## config.mk

```make
export PLATFORM = asap7
export DESIGN_NAME = matrix_loader
export DESIGN_NICKNAME = d
export VERILOG_FILES = /design/src/rtl/matrix_pkg.sv /design/src/rtl/bank_decoder.sv /design/src/rtl/matrix_loader.sv
export SDC_FILE = /design/constraint.sdc
export NUM_CORES = 1
export LEC_CHECK = 0
export BUFFER_PORTS_ARGS = -buffer_cell BUFx2_ASAP7_75t_R
export CAP_MARGIN = 30
export CORE_MARGIN = 1.5
export CORE_UTILIZATION = 45
export CORNER = BC
export CTS_CLUSTER_DIAMETER = 5
export CTS_CLUSTER_SIZE = 28
export DETAILED_ROUTE_END_ITERATION = 10
export MAX_ROUTING_LAYER = M5
export PLACE_DENSITY = 0.69
export SETUP_SLACK_MARGIN = 15.0
export SLEW_MARGIN = 20
export SYNTH_ARGS = -nofsm -noshare
export SYNTH_HDL_FRONTEND = slang
export SYNTH_SLANG_ARGS = --single-unit
export TNS_END_PERCENT = 50
```

## constraint.sdc

```tcl
# times in ps, capacitances in fF
create_clock -name CLK -period 340 [get_ports CLK]
set_clock_uncertainty 15 [all_clocks]
set_input_delay 34 -clock CLK [delete_from_list [all_inputs] [get_ports CLK]]
set_output_delay 34 -clock CLK [all_outputs]
set_load 1 [all_outputs]
```

## src/rtl/matrix_pkg.sv

```systemverilog
// Shared matrix memory definitions: target selector, loader FSM states and the
// element counts the read-side counters rely on.
package matrix_pkg;

  localparam int A_LEN = 16384;
  localparam int B_LEN = 128;
  localparam int C_LEN = 128;

  typedef enum logic [1:0] {
    SEL_A   = 2'd0,
    SEL_B   = 2'd1,
    SEL_C   = 2'd2,
    SEL_BAD = 2'd3
  } sel_t;

  typedef enum logic [1:0] {
    IDLE  = 2'd0,
    LOAD  = 2'd1,
    DRAIN = 2'd2,
    DONE  = 2'd3
  } ldr_state_t;

  function automatic logic sel_is_legal(input logic [1:0] s);
    return s != SEL_BAD;
  endfunction

endpackage

```

## src/rtl/bank_decoder.sv

```systemverilog
// Maps a linear element index onto a bank (one-hot) and a row inside that bank:
// bank = idx % NBANK, addr = idx / NBANK. Purely combinational.
module bank_decoder #(
  parameter int NBANK = 32,
  parameter int AW    = 14,
  parameter int IW    = 15
) (
  input  logic [IW-1:0]    idx_i,
  output logic [NBANK-1:0] bank_o,
  output logic [AW-1:0]    addr_o
);
  import matrix_pkg::*;

  localparam int BW = $clog2(NBANK);

  logic [IW-1:0] bank_idx;

  // NBANK is a power of two, so the modulo reduces to a mask.
  assign bank_idx = idx_i & IW'(NBANK - 1);
  assign bank_o   = NBANK'(1) << bank_idx;
  assign addr_o   = AW'(idx_i >> BW);

endmodule

```

## src/rtl/matrix_loader.sv

```systemverilog
// Stream-to-bank writer for matrices A/B/C with a one-cycle registered write port.
// Optional LOADER_CHECKSUM_EN adds a 32-bit running sum of the written elements.
module matrix_loader #(
  parameter int DW    = 8,
  parameter int NBANK = 32,
  parameter int AW    = 14,
  parameter int A_LEN = matrix_pkg::A_LEN,
  parameter int B_LEN = matrix_pkg::B_LEN,
  parameter int C_LEN = matrix_pkg::C_LEN
) (
  input  logic             CLK,
  input  logic             RSTN,
  input  logic             start,
  input  logic [1:0]       sel,
  input  logic             in_valid,
  output logic             in_ready,
  input  logic [DW-1:0]    in_data,
  input  logic             in_last,
  output logic [NBANK-1:0] wr_en,
  output logic [1:0]       wr_sel,
  output logic [AW-1:0]    wr_addr,
  output logic [DW-1:0]    wr_data,
  output logic             busy,
  output logic             load_done,
  output logic             load_err
`ifdef LOADER_CHECKSUM_EN
  ,
  output logic [31:0]      checksum
`endif
);
  import matrix_pkg::*;

  localparam int IW = $clog2(A_LEN) + 1;

  ldr_state_t       state_q, state_d;
  sel_t             sel_q, sel_d;
  logic [IW-1:0]    len_q, len_d;
  logic [IW-1:0]    idx_q, idx_d;
  logic             err_q, err_d;

  logic [NBANK-1:0] wr_en_q;
  sel_t             wr_sel_q;
  logic [AW-1:0]    wr_addr_q;
  logic [DW-1:0]    wr_data_q;

  logic             hs;
  logic             start_ok;
  logic             at_end;
  logic [IW-1:0]    last_idx;
  logic [NBANK-1:0] bank_oh;
  logic [AW-1:0]    bank_addr;

  function automatic logic [IW-1:0] len_of(input logic [1:0] s);
    case (s)
      SEL_A:   len_of = IW'(A_LEN);
      SEL_B:   len_of = IW'(B_LEN);
      default: len_of = IW'(C_LEN);
    endcase
  endfunction

  assign hs       = in_ready & in_valid;
  assign start_ok = (state_q == IDLE) & start & sel_is_legal(sel);
  assign last_idx = len_q - IW'(1);
  assign at_end   = (idx_q == last_idx);

  bank_decoder #(
    .NBANK (NBANK),
    .AW    (AW),
    .IW    (IW)
  ) u_bank_decoder (
    .idx_i  (idx_q),
    .bank_o (bank_oh),
    .addr_o (bank_addr)
  );

  always_comb begin
    state_d   = state_q;
    sel_d     = sel_q;
    len_d     = len_q;
    idx_d     = idx_q;
    err_d     = err_q;
    in_ready  = 1'b0;
    busy      = 1'b0;
    load_done = 1'b0;
    case (state_q)
      IDLE: begin
        if (start) begin
          if (sel_is_legal(sel)) begin
            state_d = LOAD;
            sel_d   = sel_t'(sel);
            len_d   = len_of(sel);
            idx_d   = '0;
            err_d   = 1'b0;
          end else begin
            err_d   = 1'b1;
          end
        end
      end
      LOAD: begin
        in_ready = 1'b1;
        busy     = 1'b1;
        if (in_valid) begin
          idx_d = idx_q + IW'(1);
          // Stream ends on whichever comes first; a disagreement is a length error.
          if (at_end || in_last) begin
            state_d = DRAIN;
            err_d   = err_q | (at_end != in_last);
          end
        end
      end
      DRAIN: begin
        busy    = 1'b1;
        state_d = DONE;
      end
      DONE: begin
        load_done = 1'b1;
        state_d   = IDLE;
      end
      default: state_d = IDLE;
    endcase
  end

  always_ff @(posedge CLK or negedge RSTN) begin
    if (!RSTN) begin
      state_q <= IDLE;
      sel_q   <= SEL_A;
      len_q   <= '0;
      idx_q   <= '0;
      err_q   <= 1'b0;
    end else begin
      state_q <= state_d;
      sel_q   <= sel_d;
      len_q   <= len_d;
      idx_q   <= idx_d;
      err_q   <= err_d;
    end
  end

  // Write port register stage: handshake in cycle t appears on the banks in t+1.
  always_ff @(posedge CLK or negedge RSTN) begin
    if (!RSTN) begin
      wr_en_q   <= '0;
      wr_sel_q  <= SEL_A;
      wr_addr_q <= '0;
      wr_data_q <= '0;
    end else begin
      wr_en_q <= hs ? bank_oh : '0;
      if (hs) begin
        wr_sel_q  <= sel_q;
        wr_addr_q <= bank_addr;
        wr_data_q <= in_data;
      end
    end
  end

  assign wr_en    = wr_en_q;
  assign wr_sel   = wr_sel_q;
  assign wr_addr  = wr_addr_q;
  assign wr_data  = wr_data_q;
  assign load_err = err_q;

`ifdef LOADER_CHECKSUM_EN
  logic [31:0] csum_q;

  always_ff @(posedge CLK or negedge RSTN) begin
    if (!RSTN) begin
      csum_q <= '0;
    end else if (start_ok) begin
      csum_q <= '0;
    end else if (hs) begin
      csum_q <= csum_q + 32'(in_data);
    end
  end

  assign checksum = csum_q;
`else
  logic unused_start_ok;
  assign unused_start_ok = start_ok;
`endif

endmodule

```

==> results of run 1 <==
[path summary, 6_finish.rpt]
path / start / endpoint / slack, ps / depth (start not counted)
worst max-delay path: state_q[0]$_DFFE_PN0P_ / idx_q[10]$_DFFE_PN0P_ / 71 / 6
worst min-delay path: RSTN / wr_addr[7]$_DFFE_PN0P_ / -1 / 1
worst max register to register: state_q[0]$_DFFE_PN0P_ / idx_q[10]$_DFFE_PN0P_ / 71 / 6
worst min register to register: len_q[14]$_DFFE_PN0P_ / len_q[14]$_DFFE_PN0P_ / 26 / 1
max in group asynchronous: RSTN / wr_en[24]$_DFF_PN0_ / 229 / 2
min in group CLK: in_valid / state_q[0]$_DFFE_PN0P_ / 2 / 4
[worst reg2reg max path: stages (launching register included)]
cell and delay, ps:
DFFASRHQNx1 61, INVx1 33, AOI22x1 20, OR5x1 52
OR3x1 33, XOR2x2 28, AND2x2 14
[per-stage QoR]
step | total power [uW] | util [%] | worst slack, ps | cell area [um2]
global placement | 826 | 54.8 | 78.9 | 58.3
finish | 1030 | 57.3 | 70.9 | 61.0
global route | 1080 | 57.3 | 62.9 | 61.0
CTS | 1040 | 57.2 | 71.9 | 60.8
detailed placement | 830 | 54.8 | 76.9 | 58.3
floorplan | 727 | - | 81.2 | 51.9
[cells in the mapped netlist, drive strengths merged]
master,number
AND3,24
AOI21,2
NAND3,2
OR2,4
TIEHI,1
OR5,1
AND5,2
OR4,6
XNOR2,5
OR3,9
NOR2,8
AO221,1
NAND2,21
INV,62
OAI21,8
TIELO,1
OA21,16
AOI22,3
DFFASRHQN,74
AND4,10
AO21,10
XOR2,3
AO32,2
BUF,19
OA211,1
AND2,26
[cells by family (layout without fill, tap and decap cells)]
logic type	after synthesis	after routing	share of synthesized area [%]
compound gates	43	43	9.49
xor+xnor	8	8	2.64
buf+inv	81	169	8.50
flops	74	74	57.8
other cells	2	78	0.180
simple gates	113	113	21.4
[repair_timing]
| action | 4_1_cts | 5_1_grt |
|---|---|---|
| endpoints found under the hold margin | 12 | 1 |
| endpoints found under the setup margin | 0 | 0 |
| setup buffers | 0 | 0 |
| hold buffers | 13 | 2 |
[layout make-up]
class / count / area (um2)
clock buffer: 13 / 1.31
clock inverter: 3 / 0.248
fill: 584 / 45.4
inverter: 62 / 2.71
multi-input combinational: 164 / 16.3
sequential: 74 / 28.1
tap: 76 / 2.22
tie: 78 / 3.41
timing repair buffer: 91 / 6.72
[power by group through the flow]
stage	logic, uW	registers [uW]	clock network (uW)
6_report	432	396	205
5_1_grt	458	402	219
4_1_cts	432	397	208
3_5_place_dp	425	405	0
3_3_place_gp	422	404	0
2_1_floorplan	338	389	0
[registers in the layout, summed over array words and instances, names as in the netlist]
signal,flops
idx_q,15
len_q,2
load_err,1
sel_q,2
state_q,2
wr_addr,10
wr_data,8
wr_en,32
wr_sel,2
[layer usage]
metal / vias up / global-route usage (%) / share of wire [%] / wire [um]
M4: 51 / 2.08 / 8.0 / 71
M5: 0 / 2.97 / 5.3 / 47
M1: 1252 / - / - / -
M6: 0 / - / 0 / 0
M2: 1746 / 12.9 / 38 / 335
M7: - / - / 0 / 0
M3: 160 / 12.7 / 49 / 430
==> metrics.txt, run 1 <==
setup_tns 0 ps; htree depth 3; failing checks negative hold slack; Vias 3,209; Syn Area/Cell between 0.15 and 0.2 um2; sequential share of power a little under two fifths; clock transition at the registers of the reported paths ~27 ps; grt ovf 0; Sw Ratio ~37%; Rel. slew slack 41.1%; Layout Cells excl Fill 561; CTS tree built; Power per Cell Area 17,000 nW/um2; worst hold path class input port to async pin; WS Path Type register to register; first-pass GRT wire length 1460 um; Comb pwr share a little over two fifths; Vias per Instance about 5.7; gr usage total under 10%; Net count, final 495; maxcap violations 0; CTS Buffer Depth 2; die height 13.4 um; crit-path max cell delay 61 ps; Worst Tran Pin Value 188 ps; clk root buf BUFx2; Inserted Clock Buffers 9; Core Box Area 106 um2; vias in the first global route 3,139; Internal approximately 650 uW; hold slack -1.49 ps; Fin. Hold Viols 1; Site Rows 38; Inserted Diodes 0; unique cell type count in the Yosys netlist 28; mapped cell area 48.6 um2; Buf/Inv on CP 1; Area growth, synth to finish 25.5%; initial core utilization between 40% and 50%; Post-CTS Resized 0; CP top delay family simple AND/OR/NAND/NOR gates; drt wl/cell 1.58 um; fin. max-slew vios 0; final setup fails 0; cell taking the most area after synthesis DFFASRHQNx1; fraction of layout cells with a size suffix above 1 around a third; number of buffers added on ports 70; Clk Latency, worst-skew pair 47 ps; die area 179 um2; Tmin final around 270 ps; crit end category register; Post-Syn Instances about 320; leak pwr 0.0266 uW; I/O Pins 75; Sw Pwr 387 uW; share of the synthesized area in the top cell type ~58%; Critical Path, Cell by Cell INVx1 -> AOI22x1 -> OR5x1 -> OR3x1 -> XOR2x2 -> AND2x2; status finished, violations left; register area share after synthesis 57.8%; Placer Congestion between 0.5 and 0.6; CTS sink count 74; critical path data required time 358 ps; Seq cells post-synth 74; ranking of synthesized cells by area DFFASRHQNx1, INVx1, AND2x2; Final ANT Viol Nets 0; DRT iter0 DRCs 83; clock network power share 19.8%; most common cell after layout, fill and taps aside BUFx2; largest net degree at the start of global routing 56; commonest non-fill, non-tap cells in the layout BUFx2, DFFASRHQNx1, TIEHIx1; arrival time worst endpoint approximately 290 ps; period utilisation layout 79.1%; RSZ-0062 raised after global routing false; Worst Path Max Fanout 7; detailed placement HPWL ~650 um; Max Clk Rate 3720 MHz; VDD IR-drop max around 5.4 mV; Remaining DRCs 0; Slowest cell on crit path DFFASRHQNx1; Post-Place Cells 530; Startpoint Class register; chip width 13.4 um; Synth warnings 1; drt pass-1 iters 2; routed wire length slightly below 900 um
No activity file was read; power rests on OpenSTA's default activity.
==> run 2: changes to the inputs <==
Clock period 340 ps to 250 ps, I/O delays scaled along.
==> run 2 against run 1 <==
The flow now finishes without violations; utilization rose by 2.6 points; combinational power increased by 50%; first-iteration DRC count decreased by 33%; routed wire length shrank 0.79%; cell count grew 5.5%; setup slack worse by 62 ps; total power is 42% higher; sequential cell count did not move; die area did not move; non-clock buffer count up 31; clock-buffer cell count stayed put; critical endpoint is now idx_q[13]$_DFFE_PN0P_; largest power group unchanged; highest routed layer unchanged.
==> metrics.txt, run 2 (same netlist as run 1, synthesis figures left out) <==
status completed; crit-path max cell delay 46 ps (-14 ps); Worst Tran Pin Value 114 ps (-73.9 ps); final setup fails 0 (unchanged); Placer Congestion 0.540 (-2.3%); CTS tree built; sequential share of power 35.6% (-2.8 points); flip-flop count of the largest register after layout 32 (unchanged); CTS sink count 74 (unchanged); Core Box Area 106 um2 (unchanged); fraction of layout cells with a size suffix above 1 37.4% (+4.0 points); gr usage total 7.98% (-0.18 points); Post-Place Cells 542 (+2.3%); Slowest cell on crit path DFFASRHQNx1; Fin. Hold Viols 0 (-1); Tmin final 241 ps (-28.2 ps); Site Rows 38 (unchanged); Inserted Clock Buffers 9 (unchanged); fin. max-slew vios 0 (unchanged); largest net degree at the start of global routing 75 (+34%); worst hold path class input port to register; Max Clk Rate 4150 MHz (+12%); DRT iter0 DRCs 56 (-33%); clock transition at the registers of the reported paths 27 ps (about the same); htree depth 3 (unchanged); Rel. slew slack 64.2% (+23 points); Sw Ratio 36.4% (-1.1 points); Comb pwr share 44.1% (+2.3 points); Net count, final 526 (+6.3%); post-route cell area 63.7 um2 (+4.5%); Vias 3,317 (+3.4%); RSZ-0062 raised after global routing true; Fill cells 569 (-2.6%); Layout Cells excl Fill 592 (+5.5%); maxcap violations 0 (unchanged); VDD IR-drop max 6.62 mV (+22%); number of buffers added on ports 70 (unchanged); Vias per Instance 5.60 (-2.0%); Remaining DRCs 0 (unchanged); Power per Cell Area 23,000 nW/um2 (+36%); detailed placement HPWL 627 um (-3.5%); drt wl/cell 1.48 um (-6.0%); CTS Buffer Depth 2 (unchanged); initial core utilization 45.7% (unchanged); Area growth, synth to finish 31.2%; clk root buf BUFx2; vias in the first global route 3,135 (-0.13%); clock network power share 20.3% (+0.5 points); Clk Latency, worst-skew pair 47 ps (about the same); arrival time worst endpoint 259 ps (-28 ps); Startpoint Class register; chip width 13.4 um (unchanged); die area 179 um2 (unchanged); Placed Area 59.5 um2 (+2.0%); WS Path Type register to register; period utilisation layout 96.4% (+17 points); Inserted Diodes 0 (unchanged); Final ANT Viol Nets 0 (unchanged); I/O Pins 75 (unchanged); commonest non-fill, non-tap cells in the layout BUFx2, DFFASRHQNx1, TIEHIx1; hold slack 5.33 ps (+6.82 ps); most frequent CP cell OR3x1; first-pass GRT wire length 1450 um (-0.41%); leak pwr 0.0297 uW (+11%); Internal 934 uW (+44%); most common cell after layout, fill and taps aside BUFx2; routed wire length 877 um (-0.79%); Sw Pwr 534 uW (+38%); drt pass-1 iters 3 (+1); Critical Path, Cell by Cell OR4x1 -> OR3x1 -> OR5x1 -> BUFx3 -> OR3x1 -> NAND2x1 -> AND3x1; die height 13.4 um (unchanged); critical path data required time 268 ps (-90 ps); final core occ 59.9% (+2.6 points); Worst Path Max Fanout 4 (-3); grt ovf 0 (unchanged); Post-CTS Resized 0 (unchanged); crit end category register
## run 2: area by class of cell
cell class                 instances  area, um2  area share [%]
clock buffer                      13       1.47            2.31
clock inverter                     3      0.219           0.343
inverter                          62       2.71            4.26
multi-input combinational        164       16.3            25.6
sequential                        74       28.1            44.0
tap                               76       2.22            3.48
tie                               78       3.41            5.35
timing repair buffer             122       9.33            14.6
## run 2: power groups by stage
stage | Sequential (uW) | Combinational [uW] | Clock [uW]
2_1_floorplan | 529 | 460 | 0
3_3_place_gp | 533 | 612 | 0
3_5_place_dp | 534 | 615 | 0
4_1_cts | 523 | 650 | 302
5_1_grt | 529 | 683 | 317
6_report | 522 | 647 | 298
## run 2: worst paths after layout
path / start / to / slack, ps / depth (start not counted)
min in group asynchronous: RSTN / wr_addr[7]$_DFFE_PN0P_ / 12 / 5
min: sel[0] / sel_q[1]$_DFFE_PN0P_ / 5 / 5
max reg2reg: idx_q[0]$_DFFE_PN0P_ / idx_q[13]$_DFFE_PN0P_ / 9 / 7
min reg2reg: len_q[14]$_DFFE_PN0P_ / len_q[14]$_DFFE_PN0P_ / 26 / 1
max in group asynchronous: RSTN / wr_en[16]$_DFF_PN0_ / 170 / 5
max: idx_q[0]$_DFFE_PN0P_ / idx_q[13]$_DFFE_PN0P_ / 9 / 7
## run 2: worst max-delay path, delay by kind of cell (launching register included)
kind,cells,cell delay (ps)
simple gates,6,146
buf+inv,1,19
flops,1,46
## run 2: through the flow
step	total power [uW]	TNS (ps)	worst slack, ps
floorplan	989	-6.68	-3.75
global placement	1140	0	7.02
detailed placement	1150	0	4.25
CTS	1470	0	8.62
global route	1530	0	4.54
finish	1470	0	9.11
## run 2: what timing repair did
item,in CTS,in global routing
pin swaps,2,1
hold buffers,29,1
setup buffers,4,0
hold endpoints to repair,86,2
endpoints found under the setup margin,3,6
## run 2: metal layers
layer  GRT usage [%]  wire length, um  vias up  part of all wire [%]
M5              2.25               37        0                   4.2
M2              12.7              326     1781                    37
M6                 -                0        0                     0
M7                 -                0        -                     0
M3              12.4              440      175                    50
M1                 -                -     1314                     -
M4              2.67               72       47                   8.2
==> run 3: changes to the inputs <==
Clock period 250 ps to 230 ps, I/O delays scaled along.
==> run 3 against run 2 <==
Via count is 0.66% higher; clock-buffer cell count stayed put; clock power is 6% higher; largest power group unchanged; design area is 1.5% higher; first-iteration DRC count is 38% higher; the run now ends with negative setup slack unresolved; critical path depth is 1 lower; worst hold slack worse by 1.4 ps; setup slack worse by 20 ps; fmax hardly changed; highest routed layer unchanged.
==> metrics.txt, run 3 (same netlist as run 1, synthesis figures left out) <==
fraction of layout cells with a size suffix above 1 39.0% (+1.6 points); gr usage total 8.22% (+0.23 points); vias in the first global route 3,297 (+5.2%); fin. max-slew vios 0 (unchanged); CTS tree built; status finished, violations left; RSZ-0062 raised after global routing true; CP top delay family simple AND/OR/NAND/NOR gates; crit-path max cell delay 46 ps (about the same); number of buffers added on ports 70 (unchanged); setup_tns -33.8 ps (-33.8 ps); drt pass-1 iters 4 (+1); failing checks negative setup slack; Final ANT Viol Nets 0 (unchanged); sequential share of power 35.6% (about the same); Fin. Hold Viols 0 (unchanged); Comb pwr share 44.6% (+0.5 points); Placer Congestion 0.583 (+8.0%); chip width 13.4 um (unchanged); drt wl/cell 1.49 um (+0.52%); Net count, final 535 (+1.7%); leak pwr 0.0307 uW (+3.4%); maxcap violations 0 (unchanged); Rel. slew slack 80.2% (+16 points); arrival time worst endpoint 260 ps (about the same); Startpoint Class register; Vias per Instance 5.56 (-0.84%); Remaining DRCs 0 (unchanged); die height 13.4 um (unchanged); Clk Latency, worst-skew pair 46 ps (about the same); Sw Ratio 36.7% (+0.33 points); die area 179 um2 (unchanged); period utilisation layout 105% (+8.5 points); clock network power share 19.8% (-0.5 points); Fill cells 561 (-1.4%); Area growth, synth to finish 33.1%; first-pass GRT wire length 1490 um (+2.6%); Core Box Area 106 um2 (unchanged); most frequent CP cell OR4x1; Site Rows 38 (unchanged); Vias 3,339 (+0.66%); WL M4 66 um (-8.3%); hold slack 3.95 ps (-1.38 ps); grt ovf 0 (unchanged); Buf/Inv on CP 0 (-1); Routed M3 length 435 um (-1.1%); Inserted Diodes 0 (unchanged); CTS sink count 74 (unchanged); Sw Pwr 585 uW (+9.6%); initial core utilization 45.7% (unchanged); Worst Tran Pin Value 63.3 ps (-51.2 ps); Max Clk Rate 4150 MHz (about the same); VDD IR-drop max 7.20 mV (+8.9%); Worst Path Max Fanout 4 (unchanged); clock transition at the registers of the reported paths 28 ps (about the same); Tmin final 241 ps (+0.201 ps); routed wire length 895 um (+2.1%); I/O Pins 75 (unchanged); DRT iter0 DRCs 77 (+38%); Overall Power 1600 uW (+8.7%); Internal 1010 uW (+8.1%); htree depth 3 (unchanged); final setup fails 5 (+5); commonest non-fill, non-tap cells in the layout BUFx2, DFFASRHQNx1, TIEHIx1; Power per Cell Area 24,700 nW/um2 (+7.1%); setup slack after layout -11.1 ps (-20.2 ps); worst hold path class input port to register; clk root buf BUFx2; detailed placement HPWL 666 um (+6.4%); Slowest cell on crit path DFFASRHQNx1; largest net degree at the start of global routing 41 (-45%); most common cell after layout, fill and taps aside BUFx2; flip-flop count of the largest register after layout 32 (unchanged); critical path data required time 249 ps (-19 ps); crit end category register; Critical Path, Cell by Cell OR4x1 -> OR3x1 -> OR5x1 -> OR4x1 -> XOR2x2 -> AND2x4; Inserted Clock Buffers 9 (unchanged); WS Path Type register to register; post-route M2 wirelength 347 um (+6.4%); CTS Buffer Depth 2 (unchanged)
==> run 3: cell count changes in the layout (fill, tap and decap cells not counted), sizes merged <==
| cell | previous run | this run |
|---|---|---|
| BUF | 135 | 144 |
==> run 3: worst register-to-register path, stage by stage (launching register included) <==
cell	delay (ps)
DFFASRHQNx1	46
OR4x1	31
OR3x1	23
OR5x1	41
OR4x1	33
XOR2x2	26
AND2x4	13
==> run 3: power by group through the flow <==
| stage | Combinational (uW) | Sequential [uW] | Clock (uW) |
|---|---|---|---|
| final | 712 | 567 | 316 |
| after global routing | 753 | 573 | 335 |
| after CTS | 715 | 567 | 319 |
| after detailed placement | 687 | 579 | 0 |
| after global placement | 682 | 578 | 0 |
| after floorplan | 500 | 575 | 0 |
==> run 3: routing by layer <==
metal	up-vias	share of wire, %	global-route usage [%]
M1	1332	-	-
M6	0	0	-
M2	1804	39	13.0
M5	0	5.1	2.90
M4	48	7.4	2.30
M7	-	0	-
M3	155	49	12.7
==> run 3: worst paths after layout <==
path                            slack [ps]  depth (start not counted)                  start                endpoint
worst min register to register          26                          1  len_q[14]$_DFFE_PN0P_   len_q[14]$_DFFE_PN0P_
worst max register to register         -11                          6   idx_q[3]$_DFFE_PN0P_   idx_q[14]$_DFFE_PN0P_
worst max-delay path                   -11                          6   idx_q[3]$_DFFE_PN0P_   idx_q[14]$_DFFE_PN0P_
worst min-delay path                     4                          5               in_valid  state_q[0]$_DFFE_PN0P_
max in group asynchronous              167                          5                   RSTN      wr_en[0]$_DFF_PN0_
min in group asynchronous                5                          5                   RSTN  wr_addr[6]$_DFFE_PN0P_
==> run 3: final cells by class <==
cell class	count	area [um2]	area share (%)
inverters	62	2.73	4.22
clock buffers	13	1.41	2.19
flip-flops and latches	74	28.1	43.4
clock inverters	3	0.233	0.361
multi-input cells	164	16.5	25.5
tie cells	78	3.41	5.28
repair buffers	131	10.1	15.7
well taps	76	2.22	3.43
==> run 3: through the flow <==
stage	instances	area, um2	setup WS, ps	utilization (%)
3_5_place_dp	554	60.5	-8.58	56.9
6_report	601	64.6	-11.1	60.8
2_1_floorplan	397	51.9	-23.6	-
3_3_place_gp	554	60.5	-6.76	56.9
4_1_cts	600	64.5	-11.7	60.6
5_1_grt	601	64.6	-16.5	60.8
==> run 3: repair_timing <==
item	CTS	global route
setup endpoints to repair	11	14
pin swaps	15	10
hold buffers	29	1
resized for setup	2	2
hold endpoints to repair	83	1
setup buffers	1	0
